--- src/rtl/convolution_2d_pkg.sv ---
// Shared types and helpers for the convolution datapath stages.
// Saturation bounds are returned in a wide signed container so callers can compare any accumulator width.
package convolution_2d_pkg;

    localparam int unsigned DEFAULT_TAP_WIDTH = 16;
    localparam int unsigned SAT_W             = 128;

    function automatic logic signed [SAT_W-1:0] sat_max(input int unsigned w);
        logic signed [SAT_W-1:0] r;
        r = SAT_W'(1);
        r = (r << (w - 1)) - SAT_W'(1);
        return r;
    endfunction

    function automatic logic signed [SAT_W-1:0] sat_min(input int unsigned w);
        logic signed [SAT_W-1:0] r;
        r = SAT_W'(1);
        r = -(r << (w - 1));
        return r;
    endfunction

endpackage

--- src/rtl/convolution_2d_saturate.sv ---
// Combinational signed saturation from a wide sum down to DATA_WIDTH with an overflow flag.
// Shared with the pooling stage.
module convolution_2d_saturate
    import convolution_2d_pkg::*;
#(
    parameter int unsigned DATA_WIDTH = 32,
    parameter int unsigned ACC_WIDTH  = 48
) (
    input  logic signed [ACC_WIDTH:0]    sum,
    output logic        [DATA_WIDTH-1:0] data_c,
    output logic                         overflow_c
);

    logic signed [SAT_W-1:0] sum_ext;

    assign sum_ext = SAT_W'(sum);

    always_comb begin
        data_c     = sum[DATA_WIDTH-1:0];
        overflow_c = 1'b0;
        if (sum_ext > sat_max(DATA_WIDTH)) begin
            data_c     = DATA_WIDTH'(sat_max(DATA_WIDTH));
            overflow_c = 1'b1;
        end else if (sum_ext < sat_min(DATA_WIDTH)) begin
            data_c     = DATA_WIDTH'(sat_min(DATA_WIDTH));
            overflow_c = 1'b1;
        end
    end

endmodule

--- src/rtl/convolution_2d_accumulator.sv ---
// Sums CFG_TAPS signed products per output pixel, adds bias, saturates, and emits
// the result through a single-entry ready/valid output register.
module convolution_2d_accumulator
    import convolution_2d_pkg::*;
#(
    parameter int unsigned DATA_WIDTH = 32,
    parameter int unsigned USER_WIDTH = DATA_WIDTH / 8,
    parameter int unsigned TAP_WIDTH  = DEFAULT_TAP_WIDTH,
    parameter int unsigned ACC_WIDTH  = DATA_WIDTH + TAP_WIDTH
) (
    input  logic                  CLK,
    input  logic                  RESET_N,
    input  logic [TAP_WIDTH-1:0]  CFG_TAPS,
    input  logic [DATA_WIDTH-1:0] BIAS,
    output logic                  IN_READY,
    input  logic                  IN_VALID,
    input  logic [DATA_WIDTH-1:0] IN_DATA,
    input  logic [USER_WIDTH-1:0] IN_USER,
    input  logic                  IN_LAST,
    input  logic                  OUT_READY,
    output logic                  OUT_VALID,
    output logic [DATA_WIDTH-1:0] OUT_DATA,
    output logic [USER_WIDTH-1:0] OUT_USER,
    output logic                  OUT_LAST,
    output logic                  OUT_OVERFLOW,
    output logic                  ERR_LAST
);

    localparam int unsigned SUM_WIDTH = ACC_WIDTH + 1;

    logic        [TAP_WIDTH-1:0]  cnt;
    logic signed [ACC_WIDTH-1:0]  acc;
    logic        [TAP_WIDTH-1:0]  taps_c;
    logic                         final_tap_c;
    logic                         in_fire_c;
    logic signed [SUM_WIDTH-1:0]  sum_c;
    logic        [DATA_WIDTH-1:0] sat_data_c;
    logic                         sat_ovf_c;

    // A zero tap count degenerates to one product per output.
    assign taps_c      = (CFG_TAPS == '0) ? TAP_WIDTH'(1) : CFG_TAPS;
    assign final_tap_c = (cnt == taps_c - TAP_WIDTH'(1));
    assign IN_READY    = ~final_tap_c | ~OUT_VALID | OUT_READY;
    assign in_fire_c   = IN_VALID & IN_READY;

    assign sum_c = SUM_WIDTH'(acc) + SUM_WIDTH'($signed(IN_DATA)) + SUM_WIDTH'($signed(BIAS));

    convolution_2d_saturate #(
        .DATA_WIDTH (DATA_WIDTH),
        .ACC_WIDTH  (ACC_WIDTH)
    ) u_saturate (
        .sum        (sum_c),
        .data_c     (sat_data_c),
        .overflow_c (sat_ovf_c)
    );

    // Drain clears OUT_VALID first; a same-cycle final tap then reloads it without a bubble.
    always_ff @(posedge CLK) begin
        if (!RESET_N) begin
            cnt          <= '0;
            acc          <= '0;
            OUT_VALID    <= 1'b0;
            OUT_DATA     <= '0;
            OUT_USER     <= '0;
            OUT_LAST     <= 1'b0;
            OUT_OVERFLOW <= 1'b0;
            ERR_LAST     <= 1'b0;
        end else begin
            if (OUT_VALID && OUT_READY) begin
                OUT_VALID <= 1'b0;
            end
            if (in_fire_c) begin
                if (final_tap_c) begin
                    OUT_DATA     <= sat_data_c;
                    OUT_OVERFLOW <= sat_ovf_c;
                    OUT_USER     <= IN_USER;
                    OUT_LAST     <= IN_LAST;
                    OUT_VALID    <= 1'b1;
                    acc          <= '0;
                    cnt          <= '0;
                end else begin
                    acc <= acc + ACC_WIDTH'($signed(IN_DATA));
                    cnt <= cnt + TAP_WIDTH'(1);
                    if (IN_LAST) begin
                        ERR_LAST <= 1'b1;
                    end
                end
            end
        end
    end

endmodule

--- config.mk ---
export PLATFORM = ihp-sg13g2
export DESIGN_NAME = convolution_2d_accumulator
export DESIGN_NICKNAME = d
export VERILOG_FILES = /design/src/rtl/convolution_2d_pkg.sv /design/src/rtl/convolution_2d_saturate.sv /design/src/rtl/convolution_2d_accumulator.sv
export SDC_FILE = /design/constraint.sdc
export NUM_CORES = 1
export LEC_CHECK = 0
export BUFFER_PORTS_ARGS = -buffer_cell sg13g2_buf_2
export CAP_MARGIN = 20
export CORE_MARGIN = 24
export CORE_UTILIZATION = 35
export CTS_CLUSTER_DIAMETER = 120
export DETAILED_ROUTE_END_ITERATION = 6
export SYNTH_ARGS = -nofsm -noshare
export SYNTH_HDL_FRONTEND = slang
export SYNTH_SLANG_ARGS = --single-unit
--- constraint.sdc ---
create_clock -name CLK -period 6.43 [get_ports CLK]
set_input_delay 0.3215 -clock CLK [delete_from_list [all_inputs] [get_ports CLK]]
set_output_delay 0.3215 -clock CLK [all_outputs]
set_load 0.05 [all_outputs]
==> out/summary.md, run 1 <==
Floorplanning
* die span in x: 303 µm
* area enclosed by the die boundary: 91800 µm²
* site row count: 66
* Core Footprint: 63600 µm²
* initial core utilization: 35.8%
* number of placed I/O pins: 130
* number of well taps: 0
* die outline height: 303 µm

Layout
* final layout net count: 2109
* n_diodes: 0
* sequential cell area: 5090 µm²
* fraction of final layout cells with drive strength greater than 1: 8.00%
* footprint of the multi-input gates: 15200 µm²
* number of fill cells: 4241
* area grow syn2layout: 5.36%

Timing
* max-fanout violation count: 1
* tightest slew margin relative to the limit: 68.2%
* final setup violating endpoints: 0
* ratio of final minimum period to clock period: 53.5%
* final count of pins violating max slew: 0
* final period demand of the worst path: 3.44 ns
* Fin Setup TNS: 0 ns
* Post-Route Skew: 0.0192 ns
* RSZ-0062 raised after global routing: no
* highest clock rate: 291 MHz
* worst-margin pin slew: 0.796 ns
* final hold slack: 0.184 ns
* Hold Violations, Final: 0

Placement
* count of input and output buffers: 129
* Routability Congestion: 0.565
* Detail Placement HPWL: 45500 µm

Synthesis
* Synth warnings: 1
* count leader, synth: sg13g2_o21ai_1
* number of synthesized register bits: 104
* share of synthesized area occupied by flip-flops and latches: 22.4%
* proportion of netlist area held by the largest area contributor: 22.4%
* biggest area contributors in the synthesized netlist: sg13g2_dfrbpq_1 (22%), sg13g2_xnor2_1 (11%), sg13g2_o21ai_1 (8.5%)
* most frequent cells after synthesis: sg13g2_o21ai_1 (213), sg13g2_nand2_1 (192), sg13g2_nor2_1 (188)
* per-instance average area after synthesis: 11.9 µm²
* Primary FF master, synth: sg13g2_dfrbpq_1
* Cells after Synth: 1917
* count of distinct cell types in the synthesized netlist: 36
* Synth Cell Area: 22800 µm²
* cell taking the most area after synthesis: sg13g2_dfrbpq_1

CTS
* post-CTS resize count: 0
* clock tree from TritonCTS: done
* clock-pin slew of the registers on the worst-case setup and hold paths: 0.03 ns
* CTS HTree Levels: 4
* count of buffers added by post-CTS timing repair for setup: 0
* clock net sink count: 104
* CTS Buf Count: 17
* CTS Root Cell: sg13g2_buf_8
* maximum count of clock buffers along a single path: 2
* later-pin clock latency in the skew report: 0.32 ns
* Hold Buf Count CTS: 0

Setup path
* critical path launch point type: register
* required time at the endpoint of the critical path: 6.60 ns
* critical path endpoint category: register
* largest fanout on the critical path: 8
* data arrival time at the worst-slack endpoint: 3.60 ns
* worst setup path class: reg -> reg

Run status
* violations in the final reports: max-fanout violations
* status: finished with violations

Power
* Clock Power Share: 24.2%
* Internal: 1.63 mW
* power density cells: 102 nW/µm²
* share of total power in combinational logic: 36.9%
* worst vdd rail ir drop: 7.65 mV
* overall power of the completed layout: 2.44 mW
* reported net switching power: 0.801 mW
* LEAKAGE: 2550 nW
* Reg power frac: 38.9%
* switching power as a share of total power: 32.9%

Global route
* all-layer global routing usage: 7.57%
* Overflow after GRT: 0
* first-pass GRT wire length: 83000 µm
* antenna violations before repair: 0
* largest net degree at the start of global routing: 17
* number of global-route vias before repair: 12500

Drt
* via-per-instance ratio: 6.35
* post-DR wirelength/cell: 27.1 µm
* Residual DRC: 0
* 1st-pass router iterations: 5
* number of DRC markers in iteration 0: 735
* count of antenna-violating nets left after detailed routing: 0
* via count of the routed design: 12900
* Detailed Route WL: 54900 µm

Run
* max-capacitance violation count: 0

Worst hold path
* class of the tightest hold or removal check: in -> reg

[path summary, 6_finish.rpt]
check | slack, ns | cells after the start | from | end
worst max-delay path | 2.99 | 16 | acc[8] | OUT_DATA[22]
worst min-delay path | 0.18 | 3 | IN_USER[1] | OUT_USER[1]
worst max register to register | 2.99 | 16 | acc[8] | OUT_DATA[22]
worst min register to register | 0.29 | 2 | OUT_DATA[10] | OUT_DATA[10]
[cell families (layout without fill, tap and decap cells)]
family          Yosys count  after routing  synth area share [%]
compound gates          538            538                  23.8
mux                      12             12                 0.956
other cells               1            104                0.0319
flops                   104            104                  22.4
xor+xnor                211            211                  13.5
buf+inv                 306            312                  11.0
simple gates            745            745                  28.4
[power groups by stage]
stage / Combinational [mW] / Clock [mW] / Sequential, mW
2_1_floorplan: 0.734 / 0 / 0.928
3_3_place_gp: 0.870 / 0 / 0.955
3_5_place_dp: 0.883 / 0 / 0.956
4_1_cts: 0.888 / 0.601 / 0.947
5_1_grt: 0.989 / 0.629 / 0.951
6_report: 0.899 / 0.589 / 0.948
[metal layers]
| layer | vias to the layer above | wire length [µm] | track usage, % |
|---|---|---|---|
| Metal5 | - | 20 | 0 |
| Metal4 | 4 | 1940 | 0.161 |
| Metal3 | 307 | 25400 | 12.7 |
| Metal2 | 5905 | 27500 | 17.9 |
| Metal1 | 6650 | - | - |
[per-stage QoR]
step	area [µm²]	util, %	std cells	worst slack, ns
3_5_place_dp	23200	36.5	2001	2.88
3_3_place_gp	23200	36.5	2001	2.92
2_1_floorplan	23500	-	2020	3.71
4_1_cts	24000	37.7	2026	3.03
6_report	24000	37.7	2026	2.99
5_1_grt	24000	37.7	2026	2.70
[worst max-delay path: stages (launching register included)]
cell	delay (ns)
sg13g2_dfrbpq_1	0.25
sg13g2_xnor2_1	0.15
sg13g2_xnor2_1	0.24
sg13g2_xnor2_1	0.23
sg13g2_nor4_1	0.24
sg13g2_or4_1	0.19
sg13g2_o21ai_1	0.12
sg13g2_o21ai_1	0.23
sg13g2_nand4_1	0.25
sg13g2_a21oi_2	0.15
sg13g2_a221oi_1	0.12
sg13g2_xnor2_1	0.17
sg13g2_nor4_2	0.21
sg13g2_a21oi_2	0.14
sg13g2_or2_1	0.20
sg13g2_buf_1	0.26
sg13g2_o21ai_1	0.14
[cells in the final DEF, fill, tap and decap left out, drive strengths merged, types with 58 or more instances in the layout]
| master | netlist | layout |
|---|---|---|
| a21o | 61 | 61 |
| a21oi | 167 | 167 |
| a22oi | 62 | 62 |
| buf | 226 | 224 |
| dfrbpq | 104 | 104 |
| inv | 80 | 88 |
| nand2 | 194 | 194 |
| nand3 | 58 | 58 |
| nor2 | 188 | 188 |
| o21ai | 213 | 213 |
| tiehi | 1 | 104 |
| xnor2 | 167 | 167 |
[final cells by class]
| cell class | instances | area share (%) |
|---|---|---|
| Multi-Input combinational cell | 1506 | 63.2 |
| Sequential cell | 104 | 21.2 |
| Timing Repair Buffer | 207 | 7.24 |
| Tie cell | 104 | 3.15 |
| Clock buffer | 17 | 3.12 |
| Inverter | 80 | 1.82 |
| Clock inverter | 8 | 0.182 |
[flip-flops by register name (all words and copies together), names as in the netlist]
register and cells:
OUT_OVERFLOW 1, ERR_LAST 1, OUT_LAST 1, cnt 16, OUT_USER 4, OUT_DATA 32, OUT_VALID 1, acc 48
Power figures use the tool's default switching activity.
==> inputs of run 2 (changes only) <==
clock period = 3.4 ns   (was 6.43 ns; I/O delays follow)
==> out/summary.md, run 2 (synthesis gave the netlist of run 1 again) <==
Layout
* fraction of final layout cells with drive strength greater than 1: 7.98%, -0.013 points
* most common library cell in the layout ignoring fill and taps: sg13g2_o21ai_1
* Largest regs: acc: 48 flops, OUT_DATA: 32 flops, cnt: 16 flops
* register name with the most flops: acc
* number of fill cells: 4221, -0.47%
* number of flip-flops under the largest register name: 48, unchanged
* utilization of the core after routing: 38.2%, +0.49 points
* most frequent cells in the layout: sg13g2_o21ai_1 (213), sg13g2_nand2_1 (192), sg13g2_nor2_1 (188)
* n_diodes: 0, unchanged
* final layout net count: 2150, +1.9%
* area grow syn2layout: 6.73%

CTS
* CTS Root Cell: sg13g2_buf_8
* CTS HTree Levels: 4, unchanged
* clock-pin slew of the registers on the worst-case setup and hold paths: 0.03 ns, about the same
* CTS Buf Count: 17, unchanged
* clock tree from TritonCTS: done
* post-CTS resize count: 0, unchanged
* clock net sink count: 104, unchanged
* maximum count of clock buffers along a single path: 2, unchanged
* later-pin clock latency in the skew report: 0.31 ns, about the same

Global route
* all-layer global routing usage: 7.69%, +0.12 points
* antenna violations before repair: 0, unchanged
* number of global-route vias before repair: 12600, +0.85%
* Overflow after GRT: 0, unchanged
* first-pass GRT wire length: 84100 µm, +1.4%
* largest net degree at the start of global routing: 17, unchanged

Floorplanning
* site row count: 66, unchanged
* Core Footprint: 63600 µm², unchanged
* initial core utilization: 35.8%, unchanged
* die outline height: 303 µm, unchanged
* area enclosed by the die boundary: 91800 µm², unchanged
* number of placed I/O pins: 130, unchanged
* die span in x: 303 µm, unchanged
* number of well taps: 0, unchanged

Timing
* final hold slack: 0.0381 ns, -0.146 ns
* Hold Violations, Final: 0, unchanged
* max-fanout violation count: 1, unchanged
* final count of pins violating max slew: 0, unchanged
* final period demand of the worst path: 3.14 ns, -0.292 ns
* worst-margin pin slew: 0.406 ns, -0.390 ns
* ratio of final minimum period to clock period: 92.5%, +39 points
* highest clock rate: 318 MHz, +9.3%
* final setup violating endpoints: 0, unchanged
* RSZ-0062 raised after global routing: yes
* Post-Route Skew: 0.00804 ns, -0.0112 ns
* post-layout worst setup margin: 0.255 ns, -2.74 ns
* tightest slew margin relative to the limit: 83.8%, +16 points

Placement
* pre-CTS setup slack: 0.00543 ns, -2.88 ns
* Routability Congestion: 0.568, +0.46%
* count of input and output buffers: 129, unchanged
* Detail Placement HPWL: 46000 µm, +1.3%

Power
* worst vdd rail ir drop: 4.43 mV, -42%
* LEAKAGE: 2540 nW, -0.72%
* overall power of the completed layout: 4.66 mW, +91%
* power density cells: 192 nW/µm², +89%

Drt
* Metal3 Wirelength: 25700 µm, +1.0%
* Residual DRC: 0, unchanged
* number of DRC markers in iteration 0: 843, +15%
* via count of the routed design: 13200, +2.7%
* count of antenna-violating nets left after detailed routing: 0, unchanged
* Detailed Route WL: 55800 µm, +1.5%
* post-DR wirelength/cell: 27.0 µm, -0.47%
* Metal2 wire length: 27400 µm, -0.32%
* Metal4 layer wire length in the routed design: 2640 µm, +36%
* via-per-instance ratio: 6.39, +0.63%
* 1st-pass router iterations: 5, unchanged

Setup path
* critical path launch point type: register
* highest cell delay on the worst timing path: 0.26 ns, about the same
* path depth of the worst reg2reg path: 17, +1
* cell type of the slowest stage on the worst timing path: sg13g2_dfrbpq_1
* data arrival time at the worst-slack endpoint: 3.33 ns, -0.27 ns
* critical path endpoint category: register
* cells along the critical path: xnor2_1 -> xnor2_1 -> xnor2_1 -> or2_1 -> nor4_2 -> nand3_1 -> nor3_1 -> a21oi_1 -> o21ai_1 -> xnor2_1 -> nand4_1 -> nor4_1 -> a21oi_1 -> buf_1 -> buf_1 -> a21oi_1 -> o21ai_1
* Critical Path Stages: 17, +1
* crit path buf inv count: 2, +1
* required time at the endpoint of the critical path: 3.58 ns, -3.02 ns
* crit-path leading delay family: simple AND/OR/NAND/NOR gates
* largest fanout on the critical path: 8, unchanged
* CP most frequent cell: sg13g2_xnor2_1
* worst setup path class: reg -> reg

Run status
* status: finished with violations
* violations in the final reports: max-fanout violations

Worst hold path
* class of the tightest hold or removal check: in -> reg
* hold path depth: 3, unchanged

Run
* max-capacitance violation count: 0, unchanged

[run 2: timing repair]
| item | 4_1_cts | 5_1_grt |
|---|---|---|
| hold endpoints to repair | 0 | 1 |
| hold buffers | 0 | 1 |
| endpoints found under the setup margin | 0 | 32 |
| setup buffers | 0 | 12 |
[run 2: final timing paths]
| check | start | endpoint | slack, ns |
|---|---|---|---|
| setup / recovery | acc[28] | OUT_DATA[18] | 0.26 |
| hold / removal | IN_USER[1] | OUT_USER[1] | 0.04 |
| setup reg to reg | acc[28] | OUT_DATA[18] | 0.26 |
| hold reg to reg | OUT_DATA[23] | OUT_DATA[23] | 0.29 |
[run 2: through the flow]
stage	area (µm²)	std cells	setup TNS, ns
floorplan	23500	2020	0
global placement	23400	2029	0
detailed placement	23400	2029	0
CTS	24200	2054	0
global route	24300	2067	-0.0297
finish	24300	2067	0
[run 2: where the power goes]
| part | switching, mW | internal (mW) | total, mW |
|---|---|---|---|
| logic | 1.07 | 0.668 | 1.74 |
| registers | 0.0576 | 1.73 | 1.79 |
| clock network | 0.413 | 0.713 | 1.13 |
[run 2: layout make-up]
| cell class | instances | area (µm²) | share of cell area (%) |
|---|---|---|---|
| repair buffers | 248 | 2050 | 8.43 |
| inverters | 80 | 437 | 1.80 |
| tie cells | 104 | 755 | 3.11 |
| multi-input cells | 1506 | 15200 | 62.4 |
| clock buffers | 17 | 749 | 3.08 |
| clock inverters | 8 | 43.5 | 0.179 |
| flip-flops and latches | 104 | 5090 | 21.0 |
[run 2: tightest hold or removal path: stages]
cell and delay, ns:
sg13g2_buf_2 0.06, sg13g2_nand2_1 0.03, sg13g2_a21oi_1 0.05
[run 2: per-layer routing]
metal,share of wire (%),vias up,track usage (%)
Metal4,4.7,2,0.230
Metal2,49,6064,18.1
Metal3,46,422,12.9
Metal1,-,6721,-
Metal5,0.0018,-,0
==> inputs of run 3 (changes only) <==
BUFFER_PORTS_ARGS = -buffer_cell sg13g2_buf_4   (was -buffer_cell sg13g2_buf_2)
CORE_MARGIN = default   (was 24)
RECOVER_POWER = 50   (was default)
==> out/summary.md, run 3 (synthesis gave the netlist of run 1 again) <==
Timing
* Hold Violations, Final: 0, unchanged
* tightest slew margin relative to the limit: 80.1%, -3.7 points
* worst-margin pin slew: 0.499 ns, +0.0931 ns
* final count of pins violating max slew: 0, unchanged
* final period demand of the worst path: 3.24 ns, +0.0998 ns
* final setup violating endpoints: 0, unchanged
* Post-Route Skew: 0.00775 ns, -0.000284 ns
* highest clock rate: 308 MHz, -3.1%
* max-fanout violation count: 1, unchanged
* Fin Setup TNS: 0 ns, unchanged
* ratio of final minimum period to clock period: 95.4%, +2.9 points

Drt
* Detailed Route WL: 54800 µm, -1.8%
* 1st-pass router iterations: 4, -1
* Residual DRC: 0, unchanged
* Metal4 layer wire length in the routed design: 3120 µm, +18%
* Metal3 Wirelength: 24800 µm, -3.6%
* number of DRC markers in iteration 0: 903, +7.1%
* via count of the routed design: 13300, +0.40%
* Metal2 wire length: 26800 µm, -2.2%
* via-per-instance ratio: 6.39, about the same
* post-DR wirelength/cell: 26.4 µm, -2.2%
* count of antenna-violating nets left after detailed routing: 0, unchanged

Setup path
* data arrival time at the worst-slack endpoint: 3.42 ns, +0.09 ns
* CP most frequent cell: sg13g2_xnor2_1
* crit-path leading delay family: simple AND/OR/NAND/NOR gates
* critical path launch point type: register
* largest fanout on the critical path: 8, unchanged
* worst setup path class: reg -> reg
* Worst R2R End: OUT_DATA[19]
* cell type of the slowest stage on the worst timing path: sg13g2_xnor2_1
* launching point of the worst reg2reg path: acc[8]
* timing startpoint of the critical path: acc[8]
* Critical Path Stages: 17, unchanged
* required time at the endpoint of the critical path: 3.58 ns, about the same
* highest cell delay on the worst timing path: 0.31 ns, +0.05 ns
* path depth of the worst reg2reg path: 17, unchanged
* crit path buf inv count: 2, unchanged
* Worst setup endpoint: OUT_DATA[19]
* critical path endpoint category: register
* cells along the critical path: xnor2_1 -> xnor2_1 -> xnor2_1 -> nor4_1 -> or4_1 -> o21ai_1 -> o21ai_1 -> nand4_1 -> buf_2 -> a21oi_2 -> a221oi_1 -> xnor2_1 -> nor4_2 -> a21oi_2 -> or2_2 -> buf_1 -> o21ai_1
* worst setup slack for register-to-register paths: 0.16 ns, -0.10 ns

Worst hold path
* class of the tightest hold or removal check: in -> reg

Global route
* antenna violations before repair: 0, unchanged
* largest net degree at the start of global routing: 17, unchanged
* all-layer global routing usage: 8.29%, +0.60 points
* first-pass GRT wire length: 82700 µm, -1.7%
* number of global-route vias before repair: 12600, -0.18%
* Overflow after GRT: 0, unchanged

Layout
* utilization of the core after routing: 38.6%, +0.34 points
* number of fill cells: 4296, +1.8%
* final non-filler cell area: 24800 µm², +2.2%
* fraction of final layout cells with drive strength greater than 1: 6.31%, -1.7 points
* most frequent cells in the layout: sg13g2_o21ai_1 (213), sg13g2_nand2_1 (191), sg13g2_nor2_1 (188)
* final layout net count: 2158, +0.37%
* number of flip-flops under the largest register name: 48, unchanged
* register name with the most flops: acc
* Largest regs: acc: 48 flops, OUT_DATA: 32 flops, cnt: 16 flops
* n_diodes: 0, unchanged
* area grow syn2layout: 9.10%
* most common library cell in the layout ignoring fill and taps: sg13g2_o21ai_1

Floorplanning
* number of well taps: 0, unchanged
* die span in x: 290 µm, -4.3%
* initial core utilization: 35.3%, -0.47 points
* Core Footprint: 64400 µm², +1.3%
* number of placed I/O pins: 130, unchanged
* die outline height: 290 µm, -4.3%
* area enclosed by the die boundary: 84100 µm², -8.4%
* site row count: 67, +1.5%

CTS
* clock-pin slew of the registers on the worst-case setup and hold paths: 0.03 ns, about the same
* maximum count of clock buffers along a single path: 2, unchanged
* CTS Buf Count: 17, unchanged
* CTS HTree Levels: 4, unchanged
* CTS Root Cell: sg13g2_buf_8
* clock tree from TritonCTS: done
* later-pin clock latency in the skew report: 0.31 ns, about the same
* clock net sink count: 104, unchanged

Power
* power density cells: 189 nW/µm², -1.5%
* overall power of the completed layout: 4.69 mW, +0.67%
* LEAKAGE: 2550 nW, +0.77%
* worst vdd rail ir drop: 3.90 mV, -12%

Placement
* Routability Congestion: 0.518, -8.8%
* count of input and output buffers: 129, unchanged
* Placed Area: 24200 µm², +3.2%
* Detail Placement HPWL: 45000 µm, -2.4%

Run
* max-capacitance violation count: 0, unchanged

Run status
* violations in the final reports: max-fanout violations
* status: finished with violations

run 3: cell count changes in the layout (fill, tap and decap cells not counted), sizes merged:
cell / previous run / this run
buf: 264 / 270
dlygate4sd3: 1 / 3
run 3: through the flow:
stage	instances	hold slack [ns]	setup slack, ns
2_1_floorplan	2020	0.276	0.834
3_3_place_gp	2029	0.279	0.194
3_5_place_dp	2029	0.286	0.126
4_1_cts	2057	0.00859	0.104
5_1_grt	2075	0.00406	-0.0384
6_report	2075	0.0343	0.155
run 3: worst min-delay path, cell delays in order:
cell and delay (ns):
sg13g2_buf_4 0.06, sg13g2_nand2_1 0.03, sg13g2_a21oi_1 0.05
run 3: worst min path at each step:
| stage | depth (start not counted) | slack (ns) | start | to |
|---|---|---|---|---|
| detailed placement | 2 | 0.29 | OUT_DATA[23] | OUT_DATA[23] |
| floorplan | 2 | 0.28 | IN_LAST | OUT_LAST |
| CTS | 3 | 0.009 | IN_USER[0] | OUT_USER[0] |
| finish | 3 | 0.03 | IN_USER[0] | OUT_USER[0] |
| global route | 3 | 0.004 | IN_USER[0] | OUT_USER[0] |
| global placement | 2 | 0.28 | OUT_DATA[23] | OUT_DATA[23] |
run 3: timing repair:
| item | in CTS | in global routing |
|---|---|---|
| hold endpoints to repair | 3 | 0 |
| setup buffers | 0 | 18 |
| endpoints found under the setup margin | 0 | 27 |
| hold buffers | 3 | 0 |
| gates resized for setup | 0 | 4 |
run 3: where the power goes:
group	internal, mW	switching [mW]
Clock	0.714	0.414
Sequential	1.73	0.0589
Combinational	0.688	1.08
run 3: layer usage:
metal   vias up  track usage [%]  share of wire (%)
Metal1     6745                -                  -
Metal2     6024             19.9                 49
Metal3      483             13.5                 45
Metal4       10            0.361                5.7
Metal5        -                0              0.071
run 3: area by class of cell:
class | count | area, µm² | share of cell area [%]
multi-input combinational | 1506 | 15200 | 61.1
sequential | 104 | 5090 | 20.5
timing repair buffer | 256 | 2580 | 10.4
tie | 104 | 755 | 3.04
clock buffer | 17 | 749 | 3.02
inverter | 80 | 435 | 1.75
clock inverter | 8 | 43.5 | 0.175
